--- src/rtl/tmds_pkg.sv ---
// Shared TMDS definitions: control-token codes and the word-alignment state type.
package tmds_pkg;

  // 10-bit control tokens sent during blanking, named by their {C1,C0} value.
  localparam logic [9:0] CTRL_TOKEN_00 = 10'h354;
  localparam logic [9:0] CTRL_TOKEN_01 = 10'h0AB;
  localparam logic [9:0] CTRL_TOKEN_10 = 10'h154;
  localparam logic [9:0] CTRL_TOKEN_11 = 10'h2AB;

  typedef enum logic [1:0] {
    ST_SEARCH = 2'd0,
    ST_SLIP   = 2'd1,
    ST_SETTLE = 2'd2,
    ST_LOCKED = 2'd3
  } align_state_t;

endpackage

--- src/rtl/tmds_align_fsm.sv ---
// Word-alignment FSM: requests bit slips until a run of control tokens is
// seen, then holds lock until control tokens stop arriving for too long.
module tmds_align_fsm #(
  parameter int CTRL_RUN       = 8,
  parameter int SEARCH_TIMEOUT = 1024,
  parameter int SLIP_SETTLE    = 4,
  parameter int LOCK_TIMEOUT   = 4096
) (
  input  logic clk_i,
  input  logic rst_i,
  input  logic is_ctrl,
  output logic bitslip_o,
  output logic locked_o
);
  import tmds_pkg::*;

  // One shared timer serves search, settle and lock supervision, so it is
  // sized for the largest terminal value of the three.
  localparam int TMR_MAX_A = (SEARCH_TIMEOUT > LOCK_TIMEOUT) ? SEARCH_TIMEOUT : LOCK_TIMEOUT;
  localparam int TMR_MAX   = (TMR_MAX_A > SLIP_SETTLE) ? TMR_MAX_A : SLIP_SETTLE;
  localparam int RUN_W     = $clog2(CTRL_RUN) + 1;
  localparam int TMR_W     = $clog2(TMR_MAX) + 1;

  localparam logic [RUN_W-1:0] RUN_LOCK       = RUN_W'(CTRL_RUN);
  localparam logic [TMR_W-1:0] TMR_SEARCH_END = TMR_W'(SEARCH_TIMEOUT - 1);
  localparam logic [TMR_W-1:0] TMR_SETTLE_END = TMR_W'(SLIP_SETTLE - 1);
  localparam logic [TMR_W-1:0] TMR_LOCK_END   = TMR_W'(LOCK_TIMEOUT - 1);

  align_state_t     r_state;
  align_state_t     w_state_next;
  logic [RUN_W-1:0] r_run;
  logic [RUN_W-1:0] w_run_next;
  logic [TMR_W-1:0] r_tmr;
  logic [TMR_W-1:0] w_tmr_next;
  logic             r_bitslip;
  logic             r_locked;

  // Next-state and counter logic; every exit path clears the counters so
  // they start each state from zero and can never wrap.
  always_comb begin
    w_state_next = r_state;
    w_run_next   = r_run;
    w_tmr_next   = r_tmr;
    case (r_state)
      ST_SEARCH: begin
        if (!is_ctrl) begin
          w_run_next = '0;
        end else if (r_run != RUN_LOCK) begin
          w_run_next = r_run + RUN_W'(1);
        end
        // Lock takes priority over a simultaneous search timeout.
        if (w_run_next == RUN_LOCK) begin
          w_state_next = ST_LOCKED;
          w_run_next   = '0;
          w_tmr_next   = '0;
        end else if (r_tmr == TMR_SEARCH_END) begin
          w_state_next = ST_SLIP;
          w_tmr_next   = '0;
        end else begin
          w_tmr_next = r_tmr + TMR_W'(1);
        end
      end
      ST_SLIP: begin
        w_state_next = ST_SETTLE;
        w_run_next   = '0;
        w_tmr_next   = '0;
      end
      ST_SETTLE: begin
        if (r_tmr == TMR_SETTLE_END) begin
          w_state_next = ST_SEARCH;
          w_run_next   = '0;
          w_tmr_next   = '0;
        end else begin
          w_tmr_next = r_tmr + TMR_W'(1);
        end
      end
      ST_LOCKED: begin
        if (is_ctrl) begin
          w_tmr_next = '0;
        end else if (r_tmr == TMR_LOCK_END) begin
          w_state_next = ST_SEARCH;
          w_run_next   = '0;
          w_tmr_next   = '0;
        end else begin
          w_tmr_next = r_tmr + TMR_W'(1);
        end
      end
      default: begin
        w_state_next = ST_SEARCH;
        w_run_next   = '0;
        w_tmr_next   = '0;
      end
    endcase
  end

  // State, counters and the registered Moore outputs that mirror the state.
  always_ff @(posedge clk_i or posedge rst_i) begin
    if (rst_i) begin
      r_state   <= ST_SEARCH;
      r_run     <= '0;
      r_tmr     <= '0;
      r_bitslip <= 1'b0;
      r_locked  <= 1'b0;
    end else begin
      r_state   <= w_state_next;
      r_run     <= w_run_next;
      r_tmr     <= w_tmr_next;
      r_bitslip <= (w_state_next == ST_SLIP);
      r_locked  <= (w_state_next == ST_LOCKED);
    end
  end

  assign bitslip_o = r_bitslip;
  assign locked_o  = r_locked;

endmodule

--- src/rtl/tmds_decoder.sv ---
// TMDS channel decoder: registers the raw word, decodes control tokens and
// data bytes, flags transition-minimisation errors and drives word alignment.
module tmds_decoder #(
  parameter int CTRL_RUN       = 8,
  parameter int SEARCH_TIMEOUT = 1024,
  parameter int SLIP_SETTLE    = 4,
  parameter int LOCK_TIMEOUT   = 4096
) (
  input  logic       clk_i,
  input  logic       rst_i,
  input  logic [9:0] data_i,
  output logic       bitslip_o,
  output logic       locked_o,
  output logic       de_o,
  output logic       c0_o,
  output logic       c1_o,
  output logic [7:0] d_o,
  output logic       err_o
);
  import tmds_pkg::*;

  logic [9:0] r_w;
  logic       w_is_ctrl;
  logic [1:0] w_ctrl_bits;
  logic [7:0] w_q;
  logic [7:0] w_d;
  logic [3:0] w_n1;
  logic       w_exp_b8;
  logic       w_err;
  logic       r_de;
  logic       r_c0;
  logic       r_c1;
  logic [7:0] r_d;
  logic       r_err;

  // Input stage: every decode and alignment decision works from this copy.
  always_ff @(posedge clk_i or posedge rst_i) begin
    if (rst_i) begin
      r_w <= '0;
    end else begin
      r_w <= data_i;
    end
  end

  // Control-token recognition and its {C1,C0} value.
  always_comb begin
    w_is_ctrl   = 1'b1;
    w_ctrl_bits = 2'b00;
    case (r_w)
      CTRL_TOKEN_00: w_ctrl_bits = 2'b00;
      CTRL_TOKEN_01: w_ctrl_bits = 2'b01;
      CTRL_TOKEN_10: w_ctrl_bits = 2'b10;
      CTRL_TOKEN_11: w_ctrl_bits = 2'b11;
      default:       w_is_ctrl   = 1'b0;
    endcase
  end

  // Undo the optional DC-balance inversion, then the XOR/XNOR chain.
  assign w_q    = r_w[9] ? ~r_w[7:0] : r_w[7:0];
  assign w_d[0] = w_q[0];

  genvar gi;
  generate
    for (gi = 1; gi < 8; gi++) begin : g_dechain
      assign w_d[gi] = r_w[8] ? (w_q[gi] ^ w_q[gi-1]) : ~(w_q[gi] ^ w_q[gi-1]);
    end
  endgenerate

  // An encoder would have chosen XNOR (bit 8 = 0) for bytes with many ones;
  // a received bit 8 disagreeing with that choice marks a corrupt word.
  assign w_n1     = 4'($countones(w_d));
  assign w_exp_b8 = !((w_n1 > 4'd4) || ((w_n1 == 4'd4) && !w_d[0]));
  assign w_err    = (r_w[8] != w_exp_b8);

  // Output stage: control fields and data byte each hold while the other is active.
  always_ff @(posedge clk_i or posedge rst_i) begin
    if (rst_i) begin
      r_de  <= 1'b0;
      r_c0  <= 1'b0;
      r_c1  <= 1'b0;
      r_d   <= 8'h00;
      r_err <= 1'b0;
    end else if (w_is_ctrl) begin
      r_de  <= 1'b0;
      r_c0  <= w_ctrl_bits[0];
      r_c1  <= w_ctrl_bits[1];
      r_err <= 1'b0;
    end else begin
      r_de  <= 1'b1;
      r_d   <= w_d;
      r_err <= w_err;
    end
  end

  assign de_o  = r_de;
  assign c0_o  = r_c0;
  assign c1_o  = r_c1;
  assign d_o   = r_d;
  assign err_o = r_err;

  tmds_align_fsm #(
    .CTRL_RUN       (CTRL_RUN),
    .SEARCH_TIMEOUT (SEARCH_TIMEOUT),
    .SLIP_SETTLE    (SLIP_SETTLE),
    .LOCK_TIMEOUT   (LOCK_TIMEOUT)
  ) u_align (
    .clk_i     (clk_i),
    .rst_i     (rst_i),
    .is_ctrl   (w_is_ctrl),
    .bitslip_o (bitslip_o),
    .locked_o  (locked_o)
  );

endmodule

--- config.mk ---
export PLATFORM = ihp-sg13g2
export DESIGN_NAME = tmds_decoder
export DESIGN_NICKNAME = d
export VERILOG_FILES = /design/src/rtl/tmds_pkg.sv /design/src/rtl/tmds_align_fsm.sv /design/src/rtl/tmds_decoder.sv
export SDC_FILE = /design/constraint.sdc
export NUM_CORES = 1
export LEC_CHECK = 0
export ABC_AREA = 1
export BUFFER_PORTS_ARGS = -buffer_cell sg13g2_buf_2
export CORE_UTILIZATION = 60
export CTS_BUF_LIST = sg13g2_buf_16
export CTS_CLUSTER_DIAMETER = 60
export DETAILED_ROUTE_END_ITERATION = 10
export PLACE_DENSITY = 0.84
export SLEW_MARGIN = 20
export SYNTH_ARGS = -nofsm -noshare
export SYNTH_HDL_FRONTEND = slang
export SYNTH_SLANG_ARGS = --single-unit
--- constraint.sdc ---
create_clock -name clk_i -period 3.95 [get_ports clk_i]
set_input_delay 0.79 -clock clk_i [delete_from_list [all_inputs] [get_ports clk_i]]
set_output_delay 0.79 -clock clk_i [all_outputs]
set_load 0.005 [all_outputs]
# == Word level (Yosys, flattened, before mapping) ==
# Cells that the tools add are included.
# totals
regBits,43
inputBits,12
out_inout_bits,14
word_cells,94
# op_classes
n_addsub,9
n_lt_le_gt_ge,1
eq_ne,19
mux,32
bitwise,15
n_reduce_logical,7
# op_table
operator,count
13-bit 2-to-1 mux,5
13-bit one-hot mux with 4 select lines,1
4-bit 2-to-1 mux,7
10-bit == test (second input constant),2
4-bit one-hot mux with 4 select lines,1
13-bit by 1-bit adder with 13-bit output (second input constant),1
13-bit by 10-bit == test with 1-bit output (second input constant),1
13-bit by 12-bit == test with 1-bit output (second input constant),1
13-bit by 2-bit == test with 1-bit output (second input constant),1
10-bit by 8-bit == test with 1-bit output (second input constant),1
10-bit by 9-bit == test with 1-bit output (second input constant),1
1-bit 2-to-1 mux,10
2-bit 2-to-1 mux,5
1-bit by 1-bit adder with 2-bit output,4
8-bit 2-to-1 mux,1
8-bit NOT,1
2-bit one-hot mux with 4 select lines,1
1-bit NOT,7
1-bit bitwise XOR,7
2-bit by 2-bit adder with 3-bit output,2
2-bit == test (second input constant),3
2-bit one-hot mux with 3 select lines,1
3-bit by 3-bit adder with 4-bit output,1
4-bit by 1-bit adder with 4-bit output (second input constant),1
14 further kinds,17

# == Logic depth before layout (Yosys ltp) ==
# Gate-level depths: netlist of run 1.
# depth
depth_word,14
ltp_mapped,18

# == Modules after synthesis ==
# Synthesis of run 1 repeated with hierarchy kept, for this count alone.
# unflattened
cells_unflattened,279
area_unflattened_um2,4113.2
# by_module_without_submodules
mod,instances,cells_per_inst,area_each_um2,seq_area_each_um2
tmds_decoder,1,141,2146.4,1077.8
tmds_align_fsm,1,138,1966.8,1028.8

# == Worst setup path before layout of run 1 ==
# No wires, ideal clock.
# synth_timing
kind,flip-flop to flip-flop
start,register u_align.r_tmr[0]
end,register u_align.r_bitslip (netlist: u_align.bitslip_o)
arrival_time_ns,1.310
slack_ns,2.522
path_stages_with_launch,19
path_buffers,0
synth_period_minus_slack_ns,1.428
path_cell_list,dfrbpq_1 > nand2_2 > nor2_2 > nand2_2 > nor2b_2 > nand2_2 > nor2b_2 > nand2_2 > nor2b_2 > nand2_2 > inv_4 > nand2_2 > nor2b_2 > nand3_1 > nand3_1 > nand2_2 > a21oi_2 > inv_2 > nor2_2
# synth_between
elab_chain_cells,5
word_cells_on_any_way,10
classes_between,4 x eq/ne; 6 x mux
# synth_lines
item,line,source
start: declaration,tmds_align_fsm.sv:33,logic [TMR_W-1:0] r_tmr;
start signal: assignment,tmds_align_fsm.sv:107,r_tmr <= w_tmr_next;
13-bit by 12-bit == test with 1-bit output / 13-bit by 10-bit == test with 1-bit output (equally long branches),"tmds_align_fsm.sv:80, tmds_align_fsm.sv:56",
2-bit 2-to-1 mux (on tied branches),"tmds_align_fsm.sv:80, tmds_align_fsm.sv:56",
2-bit 2-to-1 mux (on tied branches),"tmds_align_fsm.sv:78, tmds_align_fsm.sv:52",
2-bit one-hot mux with 4 select lines *,tmds_align_fsm.sv:44,case (r_state)
via u_align.w_state_next[1],tmds_align_fsm.sv:30,align_state_t w_state_next;
2-bit by 1-bit == test with 1-bit output *,tmds_align_fsm.sv:108,r_bitslip <= (w_state_next == ST_SLIP);
end signal: assignment,tmds_align_fsm.sv:108,
end: declaration,tmds_align_fsm.sv:35,logic r_bitslip;
# The timed path passes the listed nets; every way through them passes the cells marked *.
# A chain may end at the register's enable or synchronous reset.

# == Worst setup path in the final report of run 1 ==
# layout_timing
start,register r_w[8]
end,register u_align.r_tmr[6]
# layout_between
elab_chain_cells,8
word_cells_on_any_way,12
classes_between,5 x eq/ne; 6 x mux; 1 x reduce/logical
# layout_lines
item,line,source
start: declaration,tmds_decoder.sv:22,logic [9:0] r_w;
start signal: assignment,tmds_decoder.sv:41,r_w <= data_i;
10-bit == test (tied with other cells),tmds_decoder.sv:49,case (r_w)
4-bit OR reduction (no line) *,--,
1-bit 2-to-1 mux *,tmds_decoder.sv:49,
4-bit 2-to-1 mux,tmds_align_fsm.sv:46,if (!is_ctrl) begin
4-bit 2-to-1 mux,tmds_align_fsm.sv:44,
4-bit == test,tmds_align_fsm.sv:52,if (w_run_next == RUN_LOCK) begin
13-bit 2-to-1 mux,tmds_align_fsm.sv:52,
13-bit one-hot mux with 4 select lines *,tmds_align_fsm.sv:44,
via u_align.w_tmr_next[6],tmds_align_fsm.sv:34,logic [TMR_W-1:0] w_tmr_next;
# The timed path passes the listed nets; every way through them passes the cells marked *. The select of a mux whose other input is x is not followed.

==> results of run 1 <==
-- through the flow --
stage                     std cells  utilization, %  hold slack [ns]
final                           290            72.1            0.281
after detailed placement        276            65.2            0.272
after global routing            290            72.1            0.307
after global placement          276            65.2            0.271
after CTS                       290            72.1            0.280
after floorplan                 245               -            0.256
-- cell usage in the layout, fill, tap and decap left out, types with 2 or more instances in the layout --
cell / n
a21oi_1: 7
buf_1: 10
buf_16: 9
buf_2: 25
dfrbpq_1: 43
inv_1: 40
inv_2: 2
nand2_1: 36
nand2_2: 9
nand3_1: 14
nand3b_1: 4
nand4_1: 4
nor2_1: 20
nor2_2: 3
nor2b_1: 3
nor2b_2: 4
nor3_1: 11
nor4_1: 2
o21ai_1: 17
xnor2_1: 17
xor2_1: 2
-- power groups by stage --
stage / Sequential (mW) / Combinational (mW) / Clock (mW)
2_1_floorplan: 0.616 / 0.0586 / 0
5_1_grt: 0.615 / 0.0993 / 0.489
6_report: 0.613 / 0.0857 / 0.465
3_3_place_gp: 0.616 / 0.0846 / 0
4_1_cts: 0.613 / 0.0867 / 0.472
3_5_place_dp: 0.617 / 0.0864 / 0
-- per-layer routing --
| metal | up-vias | global-route usage [%] | part of all wire (%) | routed length (µm) |
|---|---|---|---|---|
| Metal5 | - | 0 | 0 | 0 |
| Metal4 | 0 | 0.0351 | 2.5 | 138 |
| Metal3 | 31 | 9.95 | 46 | 2550 |
| Metal2 | 691 | 15.7 | 52 | 2870 |
| Metal1 | 908 | - | - | - |
-- cell type report --
class                   count  area (µm²)  area share [%]
clock buffers               9         408            8.85
clock inverters             5        27.2           0.590
inverters                  38         216            4.68
multi-input cells         160        1550            33.7
flip-flops and latches     43        2110            45.7
repair buffers             35         299            6.49
-- cell families (layout without fill, tap and decap cells) --
family,count (synthesis),after routing,synth area share (%)
AO/OA/AOI/OAI,27,27,6.60
XOR/XNOR,19,19,7.02
buffers and inverters,42,87,6.83
flip-flops,43,43,53.6
AND/OR/NAND/NOR,114,114,25.9
-- final timing paths --
| check | start | endpoint | cells past startpoint |
|---|---|---|---|
| min in group asynchronous | rst_i | u_align.r_tmr[5] | 2 |
| min reg2reg | u_align.r_tmr[0] | u_align.r_tmr[0] | 1 |
| max reg2reg | r_w[8] | u_align.r_tmr[6] | 14 |
| min | u_align.r_tmr[0] | u_align.r_tmr[0] | 1 |
| max in group asynchronous | rst_i | r_w[4] | 4 |
| max | r_w[8] | u_align.r_tmr[6] | 14 |
-- registers in the layout, summed over array words and instances, names as in the netlist --
| signal | count |
|---|---|
| u_align.r_state | 2 |
| c1_o | 1 |
| u_align.r_run | 4 |
| de_o | 1 |
| u_align.locked_o | 1 |
| d_o | 8 |
| u_align.r_tmr | 13 |
| u_align.bitslip_o | 1 |
| c0_o | 1 |
| r_w | 10 |
| err_o | 1 |
==> impl_metrics.ini, run 1 <==
[status]
outcome = finished clean

[synthesis]
yosys.cell_count.top_type = dfrbpq_1
synth_top_area_cell = dfrbpq_1
synth_cells = 245
synth.yosys.warnings = 1
synthFlopType = dfrbpq_1
synth_top_cell_area_share_pct = 53.6
number_of_distinct_library_cells_after_synthesis = 29
yosysSeqAreaShare_pct = 53.6
post_synthesis_sequential_element_count = 43
ys_top_cells_by_area = dfrbpq_1 54%, nand2_1 6.6%, xnor2_1 6.3%
syn-mean-instance-area_um2 = 16.0
syn_area_mm2 = 0.00393
number_of_nets_in_the_synthesized_netlist = 257
synth_top_cells_by_count = 43 x dfrbpq_1, 36 x nand2_1, 35 x inv_1

[clock_tree]
cts_inserted_buffers = 9
post_cts_hold_buffers = 0
insertion_delay_ns = 0.16
cts_sinks = 43
clock_tree.root_cell = buf_16
path_clk_slew_ns = 0.02
cts-htree-levels = 3
cts_tree = built
clockBufferDepth = 2
post-cts-setup-buffer-count = 0
number_of_resized_instances_in_the_post_cts_repair_step = 0

[power_and_ir_drop]
switching_share_pct = 16.1
power_report.internal_total_mw = 0.976
power_per_cell_area_mw_per_mm2 = 252
total_power_mw = 1.16
proportion_of_power_drawn_by_flip_flops_and_latches_pct = 52.7
leakage_power_of_the_design_nw = 144
switchingPower_mw = 0.187
clkPwrFrac_pct = 40.0
p_comb_share_pct = 7.4
vdd_drop_max_v = 0.00303

[detailed_routing]
wire_per_inst_um = 19.2
first_iter_violations = 73
first_pass_iters = 4
routed-via-count = 1630
route.final.wire_length_mm = 5.56
antenna_violation_net_count_after_detailed_routing = 0
route.detailed.drc = 0
vias_per_cell = 5.62

[worst_setup_path]
worst-r2r-setup-slack_ns = 2.04
critical-path-max-stage-delay_ns = 0.26
criticalPathCategory = flip-flop to flip-flop
worstPathMaxFanout = 8
required_ns = 3.99
critical_path.startpoint_type = flip-flop
critical-path-slowest-cell = dfrbpq_1
cp_capture_type = flip-flop
cp_top_family = simple AND/OR/NAND/NOR gates
worstPathCellList = nor3_2, nand4_1, nor4_2, inv_1, nand2_2, buf_1, inv_2, nor2_1, nand4_1, nand2_1, inv_1, nor2_2, buf_1, nor3_1
cp.buffers_inverters = 5
cp.arrival_ns = 1.95

[finish]
post_route_cells_drive_above_1_share_pct = 19.3
n_antenna_cell = 0
areaGrowthSynthToFinish_pct = 17.4
final.fill_count = 295
layout.cell_area.non_filler_mm2 = 0.00461
final_nets = 299

[timing]
skew_ns = 0.00254
worstMarginPinSlew_ns = 0.229
fmaxAchievable_ghz = 0.523
unrepaired_setup_endpoints_after_global_routing = false
final-hold-violation-count = 0
totalNegativeSetupSlack_ns = 0
final_critical_path_setup_slack_ns = 2.04
setup-violations-final = 0
max_fanout_violation_count = 0
relSlewSlack_pct = 90.9
final.period_utilization_pct = 48.4
finalMaxSlewViolations = 0
period_minus_slack_ns = 1.91

[global_routing]
grt_pass1_wl_mm = 9.44
gr-total-overflow = 0
number_of_global_route_vias_before_repair = 1669
grtUsageTotal_pct = 6.23
grt_antenna_before_repair = 0
grt_start_max_net_pins = 9

[placement]
dpl_cell_area_mm2 = 0.00418
io_buffers = 25
gpl.final_weighted_congestion = 0.474
dp_worst_setup_slack_ns = 2.06
detailed_place_hpwl_mm = 4.37

[floorplanning]
n_tap_cell = 0
fp-row-count = 21
placeableCoreArea_mm2 = 0.00640
die_area_mm2 = 0.0134
ios = 26
die_h_um = 116
floorplan.initialDensity_pct = 61.4
die_w_um = 116

[worst_hold_path]
min-delay-path-class = flip-flop to flip-flop

[flow_run]
max_capacitance_violation_count = 0
Note: power is estimated with default switching activity, not from simulation.
==> run 2, diff against run 1 <==
--- a/config.mk
+++ b/config.mk
@@ -7,11 +7,11 @@
 export LEC_CHECK = 0
 export ABC_AREA = 1
 export BUFFER_PORTS_ARGS = -buffer_cell sg13g2_buf_2
-export CORE_UTILIZATION = 60
+export CORE_UTILIZATION = 52
 export CTS_BUF_LIST = sg13g2_buf_16
 export CTS_CLUSTER_DIAMETER = 60
 export DETAILED_ROUTE_END_ITERATION = 10
-export PLACE_DENSITY = 0.84
+export PLACE_DENSITY = 0.77
 export SLEW_MARGIN = 20
 export SYNTH_ARGS = -nofsm -noshare
 export SYNTH_HDL_FRONTEND = slang
==> constraint.sdc (replaced) <==
create_clock -name clk_i -period 1.58 [get_ports clk_i]
set_input_delay 0.316 -clock clk_i [delete_from_list [all_inputs] [get_ports clk_i]]
set_output_delay 0.316 -clock clk_i [all_outputs]
set_load 0.005 [all_outputs]
==> run 2 against run 1 <==
Compared with the run above: the flow now finishes with violations (negative setup slack); highest routed layer unchanged; worst setup slack worse by 2.1 ns; die area increased by 11%; critical path depth unchanged; largest cell class unchanged; sequential share of layout area shrank 4.0 points.
==> impl_metrics.ini, run 2 (synthesized netlist as in run 1, its figures left out) <==
[timing]
relSlewSlack_pct = 91.9
final-hold-violation-count = 0
skew_ns = 0.00243
final.period_utilization_pct = 103
final_critical_path_setup_slack_ns = -0.0479
unrepaired_setup_endpoints_after_global_routing = true
setup-violations-final = 12
fmaxAchievable_ghz = 0.614
totalNegativeSetupSlack_ns = -0.227
max_fanout_violation_count = 0
worstMarginPinSlew_ns = 0.204
finalMaxSlewViolations = 0
period_minus_slack_ns = 1.63

[clock_tree]
cts-htree-levels = 3
cts_inserted_buffers = 9
cts_sinks = 43
cts_tree = built
path_clk_slew_ns = 0.02
insertion_delay_ns = 0.16
clock_tree.root_cell = buf_16
clockBufferDepth = 2

[worst_setup_path]
required_ns = 1.60
cp.arrival_ns = 1.65
criticalPathCategory = flip-flop to flip-flop
worstPathMaxFanout = 6
reg2reg_depth = 14
cp_capture_type = flip-flop
cp-startpoint = r_w[8]
worst_r2r_endpoint = u_align.r_run[3]
worst-r2r-setup-slack_ns = -0.05
r2r-start = r_w[8]
critical_path.startpoint_type = flip-flop

[floorplanning]
fp-row-count = 22
floorplan.initialDensity_pct = 54.7
die_h_um = 122
die_w_um = 122
placeableCoreArea_mm2 = 0.00719
ios = 26
die_area_mm2 = 0.0149
n_tap_cell = 0

[worst_hold_path]
min-delay-path-class = input port to flip-flop
holdCritStartpoint = data_i[0]
hold-path-endpoint = r_w[0]
timing.hold.worst_path_depth = 1

[finish]
post_route_cells_drive_above_1_share_pct = 29.8
instances_no_fill = 326
final.fill_count = 327
registers.top_by_ff_count = u_align.r_tmr
areaGrowthSynthToFinish_pct = 29.1
n_antenna_cell = 0
final_nets = 335
final_cell_mix = 39 x dfrbpq_1, 39 x buf_1, 38 x inv_1
number_of_flip_flops_in_the_largest_register = 13
fin_util_pct = 70.6

[detailed_routing]
metal3WireLength_mm = 2.82
wire_per_inst_um = 20.9
antenna_violation_net_count_after_detailed_routing = 0
routed-via-count = 1884
route.final.wire_length_mm = 6.80
detailroute.wirelength.metal4_um = 573
vias_per_cell = 5.78
first_pass_iters = 4
route.detailed.drc = 0
first_iter_violations = 112
metal2Wirelength_mm = 3.41

[flow_run]
max_capacitance_violation_count = 0

[power_and_ir_drop]
switchingPower_mw = 0.504
total_power_mw = 2.97
vdd_drop_max_v = 0.00377
proportion_of_power_drawn_by_flip_flops_and_latches_pct = 51.6
p_comb_share_pct = 8.9
power_report.internal_total_mw = 2.47
clkPwrFrac_pct = 39.4
switching_share_pct = 17.0
leakage_power_of_the_design_nw = 170
power_per_cell_area_mw_per_mm2 = 585

[placement]
gpl.final_weighted_congestion = 0.477
detailed_place_hpwl_mm = 4.61
placed_cells_incl_taps = 291
io_buffers = 25

[global_routing]
grtUsageTotal_pct = 5.99
grt_start_max_net_pins = 9
gr-total-overflow = 0
number_of_global_route_vias_before_repair = 1817
grt_pass1_wl_mm = 9.89
grt_antenna_before_repair = 0

[status]
violations = negative setup slack
outcome = complete, but fails checks
==> run 2: power groups by stage <==
| stage | Clock, mW | Sequential (mW) | Combinational (mW) |
|---|---|---|---|
| after floorplan | 0 | 1.54 | 0.146 |
| after global placement | 0 | 1.54 | 0.217 |
| after detailed placement | 0 | 1.54 | 0.222 |
| after CTS | 1.18 | 1.53 | 0.224 |
| after global routing | 1.23 | 1.54 | 0.299 |
| final | 1.17 | 1.53 | 0.265 |
==> run 2: layout make-up <==
| class | count | area (µm²) | area share, % |
|---|---|---|---|
| multi-input combinational | 160 | 1700 | 33.5 |
| sequential | 43 | 2110 | 41.7 |
| inverter | 38 | 223 | 4.40 |
| timing repair buffer | 71 | 602 | 11.9 |
| clock inverter | 5 | 27.2 | 0.536 |
| clock buffer | 9 | 408 | 8.04 |
==> run 2: critical path, cell delays in order, from the launching register on <==
cell and delay, ns:
dfrbpq_2 0.21, buf_1 0.09, nor3_2 0.06, nand4_1 0.12, nor4_2 0.18, inv_1 0.07
nand2_2 0.06, buf_8 0.09, nand3b_1 0.11, nand4_1 0.10, nand2_2 0.08, buf_2 0.10
nor2_2 0.05, inv_2 0.04, o21ai_1 0.11
==> run 2: per-stage QoR <==
step	worst slack (ns)	cell area, µm²	hold WS (ns)
global placement	0.00962	4310	0.266
global route	-0.192	5070	0.228
floorplan	0.152	3930	0.256
detailed placement	-0.0559	4310	0.281
finish	-0.0479	5070	0.246
CTS	0.00378	4750	0.234
==> run 2: metal layers <==
metal | vias up | share of wire [%] | global-route usage (%)
Metal5 | - | 0 | 0
Metal4 | 0 | 8.4 | 0.289
Metal2 | 820 | 50 | 14.5
Metal1 | 983 | - | -
Metal3 | 81 | 41 | 9.73
==> run 2: how the worst max path moves through the flow <==
stage          slack (ns)  cells past startpoint                end
2_1_floorplan        0.15                     18  u_align.bitslip_o
3_3_place_gp         0.01                     13              err_o
3_5_place_dp        -0.06                     13              err_o
4_1_cts             0.004                     14              err_o
5_1_grt             -0.19                     14   u_align.r_run[3]
6_report            -0.05                     14   u_align.r_run[3]
==> run 2: what timing repair did <==
action,4_1_cts,5_1_grt
endpoints found under the setup margin,1,20
pin swaps,4,19
gates cloned,0,0
gates resized for setup,2,36
hold buffers,0,0
setup buffers,1,20
==> run 3, diff against run 2 <==
--- a/config.mk
+++ b/config.mk
@@ -6,11 +6,12 @@
 export NUM_CORES = 1
 export LEC_CHECK = 0
 export ABC_AREA = 1
-export BUFFER_PORTS_ARGS = -buffer_cell sg13g2_buf_2
-export CORE_UTILIZATION = 52
+export CORE_UTILIZATION = 55
 export CTS_BUF_LIST = sg13g2_buf_16
 export CTS_CLUSTER_DIAMETER = 60
+export CTS_CLUSTER_SIZE = 4
 export DETAILED_ROUTE_END_ITERATION = 10
+export DONT_BUFFER_PORTS = 1
 export PLACE_DENSITY = 0.77
 export SLEW_MARGIN = 20
 export SYNTH_ARGS = -nofsm -noshare
==> run 3 against run 2 <==
Compared with the run above: sequential power is essentially flat; the run now ends clean; clock power is essentially flat; hold slack lost 0.062 ns; critical endpoint is now u_align.r_tmr[3].
==> impl_metrics.ini, run 3 (synthesized netlist as in run 1, its figures left out) <==
[placement]
gpl.final_weighted_congestion = 0.483
placed_cells_incl_taps = 264
io_buffers = 0
detailed_place_hpwl_mm = 4.59

[timing]
worstMarginPinSlew_ns = 0.237
period_minus_slack_ns = 1.57
fmaxAchievable_ghz = 0.638
final.period_utilization_pct = 99.2
hold_ws_ns = 0.184
unrepaired_setup_endpoints_after_global_routing = true
finalMaxSlewViolations = 0
final-hold-violation-count = 0
skew_ns = 0.00299
max_fanout_violation_count = 0
setup-violations-final = 0
totalNegativeSetupSlack_ns = 0
relSlewSlack_pct = 90.6

[flow_run]
max_capacitance_violation_count = 0

[worst_setup_path]
critical-path-max-stage-delay_ns = 0.21
criticalPathCategory = flip-flop to flip-flop
worstPathMaxFanout = 6
cp_top_family = simple AND/OR/NAND/NOR gates
critical-path-slowest-cell = dfrbpq_2
required_ns = 1.62
cp.buffers_inverters = 5
cp_capture_type = flip-flop
worstPathCellList = buf_2, nor3_2, nand4_1, nor4_2, inv_1, nand2_2, inv_2, nor2_2, nand4_1, nand2_1, inv_2, nor2_2, buf_8, nor3_2
critical_path.startpoint_type = flip-flop
cp.arrival_ns = 1.61

[finish]
instances_no_fill = 307
n_antenna_cell = 0
final_nets = 316
mostFrequentLayoutCell = buf_1
areaGrowthSynthToFinish_pct = 24.1
number_of_flip_flops_in_the_largest_register = 13
post_route_cells_drive_above_1_share_pct = 24.1
registers.top_by_ff_count = u_align.r_tmr
final.fill_count = 263
final_cell_mix = 44 x buf_1, 37 x inv_1, 37 x dfrbpq_1

[floorplanning]
die_h_um = 120
floorplan.initialDensity_pct = 58.9
die_w_um = 120
placeableCoreArea_mm2 = 0.00667
die_area_mm2 = 0.0143
ios = 26
n_tap_cell = 0
fp-row-count = 21

[detailed_routing]
antenna_violation_net_count_after_detailed_routing = 0
first_pass_iters = 4
wire_per_inst_um = 21.4
route.final.wire_length_mm = 6.57
route.detailed.drc = 0
vias_per_cell = 5.79
first_iter_violations = 80
routed-via-count = 1776

[clock_tree]
cts_tree = built
cts_inserted_buffers = 9
clock_tree.root_cell = buf_16
cts_sinks = 43
cts-htree-levels = 3
post_cts_hold_buffers = 0
insertion_delay_ns = 0.16
clockBufferDepth = 2
path_clk_slew_ns = 0.02

[global_routing]
globalRoutemetal3Util_pct = 10.1
grt_start_max_net_pins = 9
number_of_global_route_vias_before_repair = 1662
gr-total-overflow = 0
gr-usage-metal4_pct = 0
grt_antenna_before_repair = 0
grt_pass1_wl_mm = 9.45
grtUsageTotal_pct = 5.99
globalRoutemetal2Util_pct = 14.4
grt.busiest_layer = Metal2

[power_and_ir_drop]
power_per_cell_area_mw_per_mm2 = 601
total_power_mw = 2.93
leakage_power_of_the_design_nw = 154
vdd_drop_max_v = 0.00596

[worst_hold_path]
min-delay-path-class = input port to flip-flop

[status]
outcome = finished clean
-- run 3: path summary, 6_finish.rpt --
kind / cells after the start / slack [ns] / endpoint / start
worst max-delay path: 14 / 0.01 / u_align.r_tmr[3] / r_w[8]
worst min-delay path: 0 / 0.18 / r_w[8] / data_i[8]
worst max register to register: 14 / 0.01 / u_align.r_tmr[3] / r_w[8]
worst min register to register: 2 / 0.29 / u_align.r_run[2] / u_align.r_run[2]
max in group asynchronous: 3 / 0.73 / u_align.r_tmr[10] / rst_i
min in group asynchronous: 1 / 0.39 / r_w[8] / rst_i
-- run 3: stage by stage --
step                setup WS, ns  cell area [µm²]  utilization [%]
floorplan                  0.152             3930                -
global placement          0.0806             4050             60.7
detailed placement       -0.0162             4050             60.7
CTS                       0.0366             4490             67.4
global route              -0.112             4880             73.2
finish                    0.0123             4880             73.2
-- run 3: what timing repair did --
action | in CTS | in global routing
endpoints found under the setup margin | 1 | 20
pin swaps | 3 | 25
gates resized for setup | 1 | 41
setup buffers | 1 | 28
-- run 3: final cells by class --
class / instances / area, µm² / area share [%]
clock inverter: 5 / 27.2 / 0.558
clock buffer: 9 / 408 / 8.37
inverter: 38 / 221 / 4.54
timing repair buffer: 52 / 421 / 8.63
sequential: 43 / 2120 / 43.4
multi-input combinational: 160 / 1680 / 34.5
-- run 3: where the power goes --
group / switching (mW) / internal, mW
Combinational: 0.133 / 0.0879
Clock: 0.334 / 0.836
Sequential: 0.0264 / 1.52
Total: 0.494 / 2.44
-- run 3: metal layers --
metal   up-vias  routed length [µm]
Metal1      943                   -
Metal2      776                3240
Metal3       57                2960
Metal5        -                   0
Metal4        0                 367
